File: config.mk
export PLATFORM = ihp-sg13g2
export DESIGN_NAME = alu_cmd_sequencer
export DESIGN_NICKNAME = d
export VERILOG_FILES = /design/src/rtl/alu_cmd_sequencer.sv
export SDC_FILE = /design/constraint.sdc
export NUM_CORES = 1
export LEC_CHECK = 0
export BUFFER_PORTS_ARGS = -buffer_cell sg13g2_buf_2
export CAP_MARGIN = 40
export CELL_PAD_IN_SITES_DETAIL_PLACEMENT = 1
export CELL_PAD_IN_SITES_GLOBAL_PLACEMENT = 1
export CORE_MARGIN = 20
export CORE_UTILIZATION = 34
export CTS_CLUSTER_SIZE = 7
export DETAILED_ROUTE_END_ITERATION = 7
export PLACE_DENSITY = 0.74
export REMOVE_ABC_BUFFERS = 1
export SLEW_MARGIN = 10
export SYNTH_ARGS = -nofsm -noshare
export SYNTH_HDL_FRONTEND = slang
export SYNTH_SLANG_ARGS = --single-unit
File: constraint.sdc
create_clock -name clk -period 1.45 [get_ports clk]
set_input_delay 0.145 -clock clk [delete_from_list [all_inputs] [get_ports clk]]
set_output_delay 0.145 -clock clk [all_outputs]
set_load 0.05 [all_outputs]
File: src/rtl/alu_cmd_sequencer.sv
// alu_cmd_sequencer
// Command front-end and result writeback for the 8-bit combinational ALU.
// Accepts one command per cmd valid/ready handshake, reads operands from a
// small register file, drives the ALU inputs from registers, captures the ALU
// result, presents it on a res valid/ready port and writes it back to the
// destination register on the result handshake.
//
// Ports
//   clk, reset                  clock, asynchronous active-high reset
//   cmd_valid / cmd_ready       command handshake
//   cmd_load                    1 = load immediate, 0 = ALU operation
//   cmd_opcode                  ALU opcode (ignored for loads)
//   cmd_src1/cmd_src2/cmd_dst   register indices
//   cmd_imm                     immediate value for loads
//   alu_opperand_1/2, alu_opcode  registered drive into the ALU
//   alu_result                  combinational ALU output
//   res_valid / res_ready       result handshake
//   res_data, res_dst           captured result and its destination index
//   dbg_addr / dbg_data         combinational register-file debug read
module alu_cmd_sequencer #(
  parameter int unsigned DATA_W   = 8,
  parameter int unsigned NUM_REGS = 4,
  parameter int unsigned REG_AW   = 2
) (
  input  logic              clk,
  input  logic              reset,
  input  logic              cmd_valid,
  output logic              cmd_ready,
  input  logic              cmd_load,
  input  logic [2:0]        cmd_opcode,
  input  logic [REG_AW-1:0] cmd_src1,
  input  logic [REG_AW-1:0] cmd_src2,
  input  logic [REG_AW-1:0] cmd_dst,
  input  logic [DATA_W-1:0] cmd_imm,
  output logic [DATA_W-1:0] alu_opperand_1,
  output logic [DATA_W-1:0] alu_opperand_2,
  output logic [2:0]        alu_opcode,
  input  logic [DATA_W-1:0] alu_result,
  output logic              res_valid,
  input  logic              res_ready,
  output logic [DATA_W-1:0] res_data,
  output logic [REG_AW-1:0] res_dst,
  input  logic [REG_AW-1:0] dbg_addr,
  output logic [DATA_W-1:0] dbg_data
);

  localparam logic [2:0] OP_ADD = 3'b001;

  typedef enum logic [1:0] {
    IDLE = 2'd0,
    EXEC = 2'd1,
    WB   = 2'd2
  } state_t;

  state_t            state;
  logic [DATA_W-1:0] regfile [NUM_REGS];

  // Handshake flags decoded from state; reset masks acceptance immediately.
  assign cmd_ready = (state == IDLE) && !reset;
  assign res_valid = (state == WB);

  assign dbg_data = regfile[dbg_addr];

  // Sequencer FSM, operand/opcode drive, result capture and writeback.
  always_ff @(posedge clk or posedge reset) begin
    if (reset) begin
      state          <= IDLE;
      alu_opperand_1 <= '0;
      alu_opperand_2 <= '0;
      alu_opcode     <= 3'b000;
      res_data       <= '0;
      res_dst        <= '0;
      for (int i = 0; i < int'(NUM_REGS); i++) begin
        regfile[i] <= '0;
      end
    end else begin
      unique case (state)
        IDLE: begin
          if (cmd_valid && cmd_ready) begin
            // Loads ride through the ALU as imm + 0 so one capture path serves both.
            if (cmd_load) begin
              alu_opperand_1 <= cmd_imm;
              alu_opperand_2 <= '0;
              alu_opcode     <= OP_ADD;
            end else begin
              alu_opperand_1 <= regfile[cmd_src1];
              alu_opperand_2 <= regfile[cmd_src2];
              alu_opcode     <= cmd_opcode;
            end
            res_dst <= cmd_dst;
            state   <= EXEC;
          end
        end
        EXEC: begin
          res_data <= alu_result;
          state    <= WB;
        end
        WB: begin
          if (res_ready) begin
            regfile[res_dst] <= res_data;
            state            <= IDLE;
          end
        end
        default: state <= IDLE;
      endcase
    end
  end

endmodule
==> impl_metrics.ini, run 1 <==
[outcome]
status = complete, but fails checks
violations = fanout limit

[power_and_ir_drop]
p_seq_share_pct = 53.1
p_comb_share_pct = 28.2
p_total_w = 0.00696
power.share.switching_pct = 27.2
pwr-share-clk_pct = 18.7
switchingPower_w = 0.00189
p_per_area_nw_per_um2 = 1000
ir_worst_vdd_uv = 3480
p_leak_nw = 601
p_int_w = 0.00507

[routing]
routed_wl_um = 11100
avgViaCountPerCell = 6.36
ant_nets = 0
drc_errors = 0
dr.pass1.iters = 4
drtIter0Drc = 45
wl_per_cell_um = 36.5
num_vias = 1939

[placed_design]
io_buffers = 70
hpwlAfterDp_um = 8310
gp_congestion = 0.498
place_area_um2 = 6340
dpl.cell_count = 275

[synth]
synth_area_um2 = 5660
ys_seq_area_share_pct = 54.5
yosys_warnings = 1
yosys.area_share.simple_pct = 3.88
synthCells = 195
ys_seq_elements = 63
synth_compound_area_share_pct = 0.545
synth_comb_area_leader = multiplexers
synth-xor-area-share_pct = 0
avgSynthCellArea_um2 = 29.0
muxShareOfSynthArea_pct = 38.0
ys_types = 15

[floorplanning]
core-area_um2 = 16000
initial_core_util_pct = 35.3
tap_cells = 0
rows = 33
die_w_um = 169
die_area_um2 = 28600
fp.dieH_um = 169
ioPinCount = 71

[timing]
rsz0062_at_grt = false
fanout_violations = 1
hold_viol = 0
relSlewSlack_pct = 89.3
fin_crit_ns = 1.16
clock-skew-final_ns = 0.00221
timing.fmax_ghz = 0.863
setup_viol = 0
whs_ns = 0.0186
fin_crit_sh_pct = 79.9
slew_viol_final = 0
tightest_slew_ns = 0.267

[setup_path]
crit_required_ns = 1.66
cp_max_fo = 8
crit_arrival_ns = 1.37
end_kind = register
crit_type = register to register
cp-start-kind = register

[finish]
finish.utilization_pct = 43.2
fillers = 991
drive_gt1_share_pct = 33.1
multi_input_area_um2 = 2400
fin_area_um2 = 6930
fin_cells = 305
area_growth_pct = 22.5
fin_nets = 338
n_antenna_cell = 0
ff_latch_area_um2 = 3090

[clock_tree]
cts-root-buf = buf_4
clock_path_buffers = 2
htree_levels = 4
hold_buffers = 10
post-cts-setup-buffers = 0
clk_pin_slew_ns = 0.03
cts-resized-gates = 0
clock_sinks = 63
cts-buffers-inserted = 17
insertion_delay_ns = 0.33
cts_tree = built

[global_route]
grt_max_degree = 17
gr-total-overflow = 0
grt_pass1_vias = 2224
grt_pass1_wl_um = 16800
antenna_found_initial = 0
grtUsageTotal_pct = 5.55

[flow_run]
cap_violations = 0

[min_path]
hp-class = input port to register
==> sequential cells by signal (all words and copies together), names as in the netlist <==
| register | cells |
|---|---|
| regfile | 32 |
| alu_opperand_1 | 8 |
| alu_opperand_2 | 8 |
| res_data | 8 |
| alu_opcode | 3 |
| res_dst | 2 |
| state | 2 |
==> per-layer routing <==
layer	routed length, µm	track usage [%]	vias to the layer above
Metal2	6410	14.7	887
Metal3	4670	8.30	10
Metal5	0	0	-
Metal1	-	-	1042
Metal4	42	0	0
==> synth_stat cells <==
cell type	number	area [µm²]
mux2_1	68	1230
dfrbpq_1	63	3090
mux4_1	24	914
nor2b_1	12	109
buf_1	6	43.5
nor3_2	5	81.6
inv_1	4	21.8
buf_4	3	43.5
a21oi_1	2	18.1
buf_2	2	18.1
buf_8	2	47.2
a21o_1	1	12.7
and2_1	1	9.07
nand3b_1	1	12.7
nor2_1	1	7.26
==> critical path, cell delays in order (launching register included) <==
cell and delay (ns):
dfrbpq_1 0.22, nand3b_1 0.24, nor3_2 0.12, buf_1 0.25
mux2_1 0.21
==> worst paths after layout <==
| kind | startpoint | endpoint | slack [ns] | cells past startpoint |
|---|---|---|---|---|
| worst max-delay path | state[1]$_DFFE_PP0P_ | regfile[3]$_DFFE_PP0P_ | 0.29 | 4 |
| worst min-delay path | cmd_opcode[0] | alu_opcode[0]$_DFFE_PP0P_ | 0.02 | 3 |
| worst max register to register | state[1]$_DFFE_PP0P_ | regfile[3]$_DFFE_PP0P_ | 0.29 | 4 |
| worst min register to register | alu_opcode[0]$_DFFE_PP0P_ | alu_opcode[0]$_DFFE_PP0P_ | 0.28 | 2 |
| max in group asynchronous | reset | res_data[7]$_DFFE_PP0P_ | 0.88 | 4 |
| min in group asynchronous | reset | alu_opcode[0]$_DFFE_PP0P_ | 0.12 | 2 |
==> layout by cell type, fill, tap and decap left out <==
cell	instances
buf_4	1
nor2b_1	12
nand3b_1	1
a21o_1	1
inv_1	5
mux4_1	24
nor2_1	1
buf_2	78
buf_1	14
and2_1	1
dlygate4sd3_1	12
mux2_1	68
buf_8	17
a21oi_1	2
dfrbpq_1	63
nor3_2	5
==> logic make-up after synthesis <==
logic type	Yosys count
multiplexers	92
AO/OA/AOI/OAI	3
buffers and inverters	17
AND/OR/NAND/NOR	20
flip-flops	63
==> area by class of cell <==
type / count / share of cell area [%]
clock inverter: 1 / 0.0785
inverter: 4 / 0.314
sequential: 63 / 44.5
multi-input combinational: 115 / 34.6
timing repair buffer: 105 / 14.8
clock buffer: 17 / 5.65
==> per-stage QoR <==
| step | setup WS, ns | TNS, ns |
|---|---|---|
| 6_report | 0.292 | 0 |
| 5_1_grt | 0.177 | 0 |
| 4_1_cts | 0.281 | 0 |
| 3_5_place_dp | 0.291 | 0 |
| 3_3_place_gp | 0.332 | 0 |
| 2_1_floorplan | -0.00709 | -0.446 |
==> power by group through the flow <==
stage          Sequential, W  Clock (W)  Combinational (W)
2_1_floorplan        0.00407          0           0.000995
3_3_place_gp         0.00371          0            0.00195
3_5_place_dp         0.00373          0            0.00198
4_1_cts              0.00371    0.00133            0.00200
5_1_grt              0.00378    0.00141            0.00209
6_report             0.00370    0.00130            0.00196
(Power assumes the default switching activity.)
==> inputs of run 2 (changes only) <==
--- a/config.mk
+++ b/config.mk
@@ -5,6 +5,7 @@
 export SDC_FILE = /design/constraint.sdc
 export NUM_CORES = 1
 export LEC_CHECK = 0
+export ABC_AREA = 1
 export BUFFER_PORTS_ARGS = -buffer_cell sg13g2_buf_2
 export CAP_MARGIN = 40
 export CELL_PAD_IN_SITES_DETAIL_PLACEMENT = 1
@@ -13,7 +14,7 @@
 export CORE_UTILIZATION = 34
 export CTS_CLUSTER_SIZE = 7
 export DETAILED_ROUTE_END_ITERATION = 7
-export PLACE_DENSITY = 0.74
+export PLACE_DENSITY = 0.79
 export REMOVE_ABC_BUFFERS = 1
 export SLEW_MARGIN = 10
 export SYNTH_ARGS = -nofsm -noshare
==> constraint.sdc (replaced) <==
create_clock -name clk -period 1 [get_ports clk]
set_input_delay 0.1 -clock clk [delete_from_list [all_inputs] [get_ports clk]]
set_output_delay 0.1 -clock clk [all_outputs]
set_load 0.05 [all_outputs]
==> impl_metrics.ini, run 2 <==
[outcome]
status = complete, but fails checks
violations = fanout limit, setup timing

[finish]
final_common_cell = nand2_1
area_growth_pct = 35.5
n_antenna_cell = 0
fin_area_um2 = 8480
max_flop_register = regfile
drive_gt1_share_pct = 27.8
fin_cells = 618
fin_nets = 651
fillers = 1296
largest_reg_flops = 32
layout_common_cells = nand2_1 (187), buf_2 (69), buf_1 (61)

[clock_tree]
cts-root-buf = buf_4
cts_tree = built
clock_sinks = 63
clk_pin_slew_ns = 0.03
insertion_delay_ns = 0.34
clock_path_buffers = 2
cts-buffers-inserted = 17
htree_levels = 4

[synth]
yosysTopAreaCellShare_pct = 49.3
ys_seq_area_share_pct = 49.3
synth_top_flop_cell = dfrbpq_1
synth_common_cells = nand2_1 (196), dfrbpq_1 (63), nand3_1 (56), a21oi_1 (25), inv_1 (24)
yosys_warnings = 1
avgSynthCellArea_um2 = 13.9
synth_most_common_cell = nand2_1
ys_types = 20
synth_area_um2 = 6260
synthCells = 451
ys_seq_elements = 63
synth_area_leaders = dfrbpq_1 (49%), nand2_1 (23%), nand3_1 (8.1%)
synth_largest_area_cell = dfrbpq_1

[routing]
num_vias = 3621
wl_per_cell_um = 29.1
wl_metal4_um = 528
ant_nets = 0
dr.pass1.iters = 4
wl_metal3_um = 7520
avgViaCountPerCell = 5.86
wl_metal2_um = 9940
drtIter0Drc = 177
drc_errors = 0
routed_wl_um = 18000

[timing]
slew_viol_final = 0
whs_ns = 0.0110
relSlewSlack_pct = 91.1
fin_crit_ns = 1.01
setup_viol = 2
timing.fmax_ghz = 0.990
tightest_slew_ns = 0.224
rsz0062_at_grt = true
hold_viol = 0
fin_crit_sh_pct = 101
fin_ws_ns = -0.0101
fanout_violations = 1
clock-skew-final_ns = 0.00459

[setup_path]
cp_max_fo = 2
crit_type = register to output port
crit_arrival_ns = 0.91
crit_required_ns = 0.90
timing.rr.start = state[1]$_DFFE_PP0P_
crit_start = regfile[19]$_DFFE_PP0P_
cp-start-kind = register
end_kind = output port
r2r_slack_ns = 0.01
r2r_cells = 9

[placed_design]
place_area_um2 = 7200
pre_cts_slack_ns = -0.0338
hpwlAfterDp_um = 12500
gp_congestion = 0.501
io_buffers = 70
dpl.cell_count = 550

[power_and_ir_drop]
switchingPower_w = 0.00332
p_total_w = 0.0106
p_per_area_nw_per_um2 = 1250
ir_worst_vdd_uv = 14200
p_comb_share_pct = 30.9
p_leak_nw = 580
p_seq_share_pct = 50.7
p_int_w = 0.00727
power.share.switching_pct = 31.4
pwr-share-clk_pct = 18.4

[global_route]
grt_pass1_wl_um = 26000
grt_pass1_vias = 3717
grt_max_degree = 17
grtUsageTotal_pct = 7.49
antenna_found_initial = 0
gr-total-overflow = 0

[floorplanning]
ioPinCount = 71
core-area_um2 = 17900
fp.dieH_um = 176
tap_cells = 0
initial_core_util_pct = 35.0
die_w_um = 176
rows = 35
die_area_um2 = 30900

[min_path]
worstHoldPathCells = 5
worstHoldStart = cmd_imm[0]
hp-class = input port to register

[flow_run]
cap_violations = 0
run 2: final cells by class:
type	count	area, µm²	share of cell area [%]
multi-input combinational	340	2900	34.2
clock buffer	17	392	4.62
sequential	63	3150	37.1
inverter	26	151	1.78
clock inverter	1	5.44	0.0642
timing repair buffer	171	1890	22.2
run 2: path summary, 6_finish.rpt:
check | end
max in group asynchronous | regfile[18]$_DFFE_PP0P_
max reg2reg | regfile[21]$_DFFE_PP0P_
min in group asynchronous | regfile[16]$_DFFE_PP0P_
min reg2reg | alu_opperand_2[2]$_DFFE_PP0P_
min | alu_opperand_1[0]$_DFFE_PP0P_
max | dbg_data[3]
run 2: through the flow:
step / TNS (ns) / utilization [%]
2_1_floorplan: -43.58 / -
3_3_place_gp: 0 / 40.2
3_5_place_dp: -0.0902 / 40.2
4_1_cts: -0.0349 / 45.5
5_1_grt: -0.902 / 47.4
6_report: -0.0147 / 47.4
run 2: worst max-delay path, cell delays in order, from the launching register on:
cell and delay [ns]:
dfrbpq_2 0.19, a21oi_2 0.06, a22oi_1 0.18, buf_8 0.14
run 2: logic make-up after synthesis:
logic type	count (synthesis)	share of synthesized area (%)
AOI/OAI and AO/OA	45	6.78
DFF	63	49.3
buffers and inverters	48	5.39
and+or+nand+nor	286	35.9
muxes	9	2.61
run 2: metal layers:
| layer | vias up | GRT usage, % | part of all wire (%) |
|---|---|---|---|
| Metal3 | 69 | 11.2 | 42 |
| Metal1 | 1841 | - | - |
| Metal4 | 0 | 0 | 2.9 |
| Metal2 | 1711 | 19.8 | 55 |
| Metal5 | - | 0 | 0 |
run 2: power groups by stage:
stage	clock, W	combinational [W]	sequential, W
floorplan	0	0.00117	0.00567
finish	0.00195	0.00327	0.00538
CTS	0.00195	0.00300	0.00538
detailed placement	0	0.00251	0.00542
global route	0.00210	0.00355	0.00547
global placement	0	0.00242	0.00537
run 2: timing repair:
action | 4_1_cts | 5_1_grt
setup endpoints to repair | 24 | 56
setup buffers | 15 | 21
resized for setup | 58 | 28
hold endpoints to repair | 14 | 1
hold buffers | 14 | 1
pin swaps | 8 | 11
==> inputs of run 3 (changes only) <==
--- a/config.mk
+++ b/config.mk
@@ -6,7 +6,7 @@
 export NUM_CORES = 1
 export LEC_CHECK = 0
 export ABC_AREA = 1
-export BUFFER_PORTS_ARGS = -buffer_cell sg13g2_buf_2
+export BUFFER_PORTS_ARGS = -buffer_cell sg13g2_buf_4
 export CAP_MARGIN = 40
 export CELL_PAD_IN_SITES_DETAIL_PLACEMENT = 1
 export CELL_PAD_IN_SITES_GLOBAL_PLACEMENT = 1
==> impl_metrics.ini, run 3 (same netlist as run 2, synthesis figures left out) <==
[placed_design]
io_buffers = 70
gp_congestion = 0.496
place_area_um2 = 7570
hpwlAfterDp_um = 12700

[timing]
timing.fmax_ghz = 0.916
fin_crit_ns = 1.09
rsz0062_at_grt = true
fanout_violations = 1
setup_viol = 14
fin_ws_ns = -0.0912
relSlewSlack_pct = 91.0
clock-skew-final_ns = 0.00626
fin_tns_setup_ns = -0.225
slew_viol_final = 0
hold_viol = 0
tightest_slew_ns = 0.226
fin_crit_sh_pct = 109

[global_route]
grt_pass1_wl_um = 26400
antenna_found_initial = 0
grtUsageTotal_pct = 7.64
gr-total-overflow = 0
grt_max_degree = 17
grt_pass1_vias = 3685

[finish]
fin_nets = 664
final_common_cell = nand2_1
fin_area_um2 = 9070
area_growth_pct = 44.9
drive_gt1_share_pct = 32.8
largest_reg_flops = 32
layout_common_cells = nand2_1 (156), buf_1 (72), buf_4 (64)
max_flop_register = regfile
n_antenna_cell = 0
fillers = 1262
finish.utilization_pct = 50.7

[clock_tree]
clock_sinks = 63
cts-root-buf = buf_4
clk_pin_slew_ns = 0.04
cts_tree = built
htree_levels = 4
insertion_delay_ns = 0.34
cts-buffers-inserted = 17
clock_path_buffers = 2

[setup_path]
crit_arrival_ns = 1.30
cp.depth = 7
path_common_cell = nand2_1
cp-start-kind = register
crit_type = register to register
critPathTopFamily = simple AND/OR/NAND/NOR gates
r2r_cells = 7
crit_required_ns = 1.21
crit_chain = inv_4 -> nor2_2 -> and3_2 -> nand2_2 -> buf_8 -> nand2_1 -> nand2_1
cp_slowest_cell = and3_2
cp_max_fo = 8
end_kind = register
cpPeakStageDelay_ns = 0.26
crit_buf_inv = 2

[floorplanning]
die_w_um = 176
fp.dieH_um = 176
rows = 35
die_area_um2 = 30900
ioPinCount = 71
tap_cells = 0
core-area_um2 = 17900
initial_core_util_pct = 35.0

[routing]
ant_nets = 0
wl_per_cell_um = 30.3
num_vias = 3724
avgViaCountPerCell = 5.90
routed_wl_um = 19100
dr.pass1.iters = 4
drtIter0Drc = 169
drc_errors = 0

[min_path]
hp-class = input port to register
worstHoldPathCells = 5

[power_and_ir_drop]
p_per_area_nw_per_um2 = 1220
p_leak_nw = 555
p_comb_share_pct = 33.7
p_total_w = 0.0111
p_seq_share_pct = 48.6
pwr-share-clk_pct = 17.7
power.share.switching_pct = 31.6
switchingPower_w = 0.00351
ir_worst_vdd_uv = 11400
p_int_w = 0.00759

[flow_run]
cap_violations = 0

[outcome]
status = complete, but fails checks
violations = fanout limit, setup timing
-- run 3: metal layers --
| metal | vias to the layer above | GRT usage, % | wire length (µm) |
|---|---|---|---|
| Metal5 | - | 0 | 14 |
| Metal4 | 2 | 0.0736 | 801 |
| Metal1 | 1871 | - | - |
| Metal2 | 1738 | 20.4 | 10700 |
| Metal3 | 113 | 11.2 | 7630 |
-- run 3: tightest hold or removal path, delay by kind of cell --
kind            cells  cell delay (ns)
compound gates      1             0.06
buf+inv             2             0.09
simple gates        2             0.08
-- run 3: final cells by class --
type | instances | area, µm² | share of cell area, %
timing repair buffer | 184 | 2360 | 26.0
multi-input combinational | 340 | 3010 | 33.2
clock buffer | 17 | 392 | 4.32
inverter | 26 | 151 | 1.66
sequential | 63 | 3150 | 34.7
clock inverter | 1 | 5.44 | 0.0600
-- run 3: final timing paths --
check | start | end | slack [ns]
max reg2reg | state[1]$_DFFE_PP0P_ | regfile[1]$_DFFE_PP0P_ | -0.09
min in group asynchronous | reset | regfile[15]$_DFFE_PP0P_ | 0.23
max | state[1]$_DFFE_PP0P_ | regfile[1]$_DFFE_PP0P_ | -0.09
min reg2reg | alu_opperand_2[2]$_DFFE_PP0P_ | alu_opperand_2[2]$_DFFE_PP0P_ | 0.29
max in group asynchronous | reset | regfile[21]$_DFFE_PP0P_ | 0.52
min | cmd_imm[0] | alu_opperand_1[0]$_DFFE_PP0P_ | 0.02
-- run 3: power groups by stage --
| stage | registers [W] | clock network (W) | logic [W] |
|---|---|---|---|
| global route | 0.00548 | 0.00208 | 0.00402 |
| CTS | 0.00537 | 0.00196 | 0.00317 |
| floorplan | 0.00567 | 0 | 0.00117 |
| finish | 0.00540 | 0.00196 | 0.00374 |
| global placement | 0.00538 | 0 | 0.00264 |
| detailed placement | 0.00541 | 0 | 0.00272 |
-- run 3: what timing repair did --
| item | 4_1_cts | 5_1_grt |
|---|---|---|
| hold buffers | 14 | 0 |
| setup buffers | 16 | 33 |
| pin swaps | 8 | 15 |
| gates resized for setup | 48 | 65 |
| hold endpoints to repair | 14 | 0 |
| setup endpoints to repair | 22 | 60 |
-- run 3: stage by stage --
| stage | cells | hold WS [ns] | worst slack [ns] |
|---|---|---|---|
| after floorplan | 429 | 0.181 | -0.677 |
| after global placement | 550 | 0.265 | 0.0447 |
| after detailed placement | 550 | 0.265 | -0.0233 |
| after CTS | 598 | 0.00476 | 0.0000951 |
| after global routing | 631 | 0.00652 | -0.121 |
| final | 631 | 0.0202 | -0.0912 |
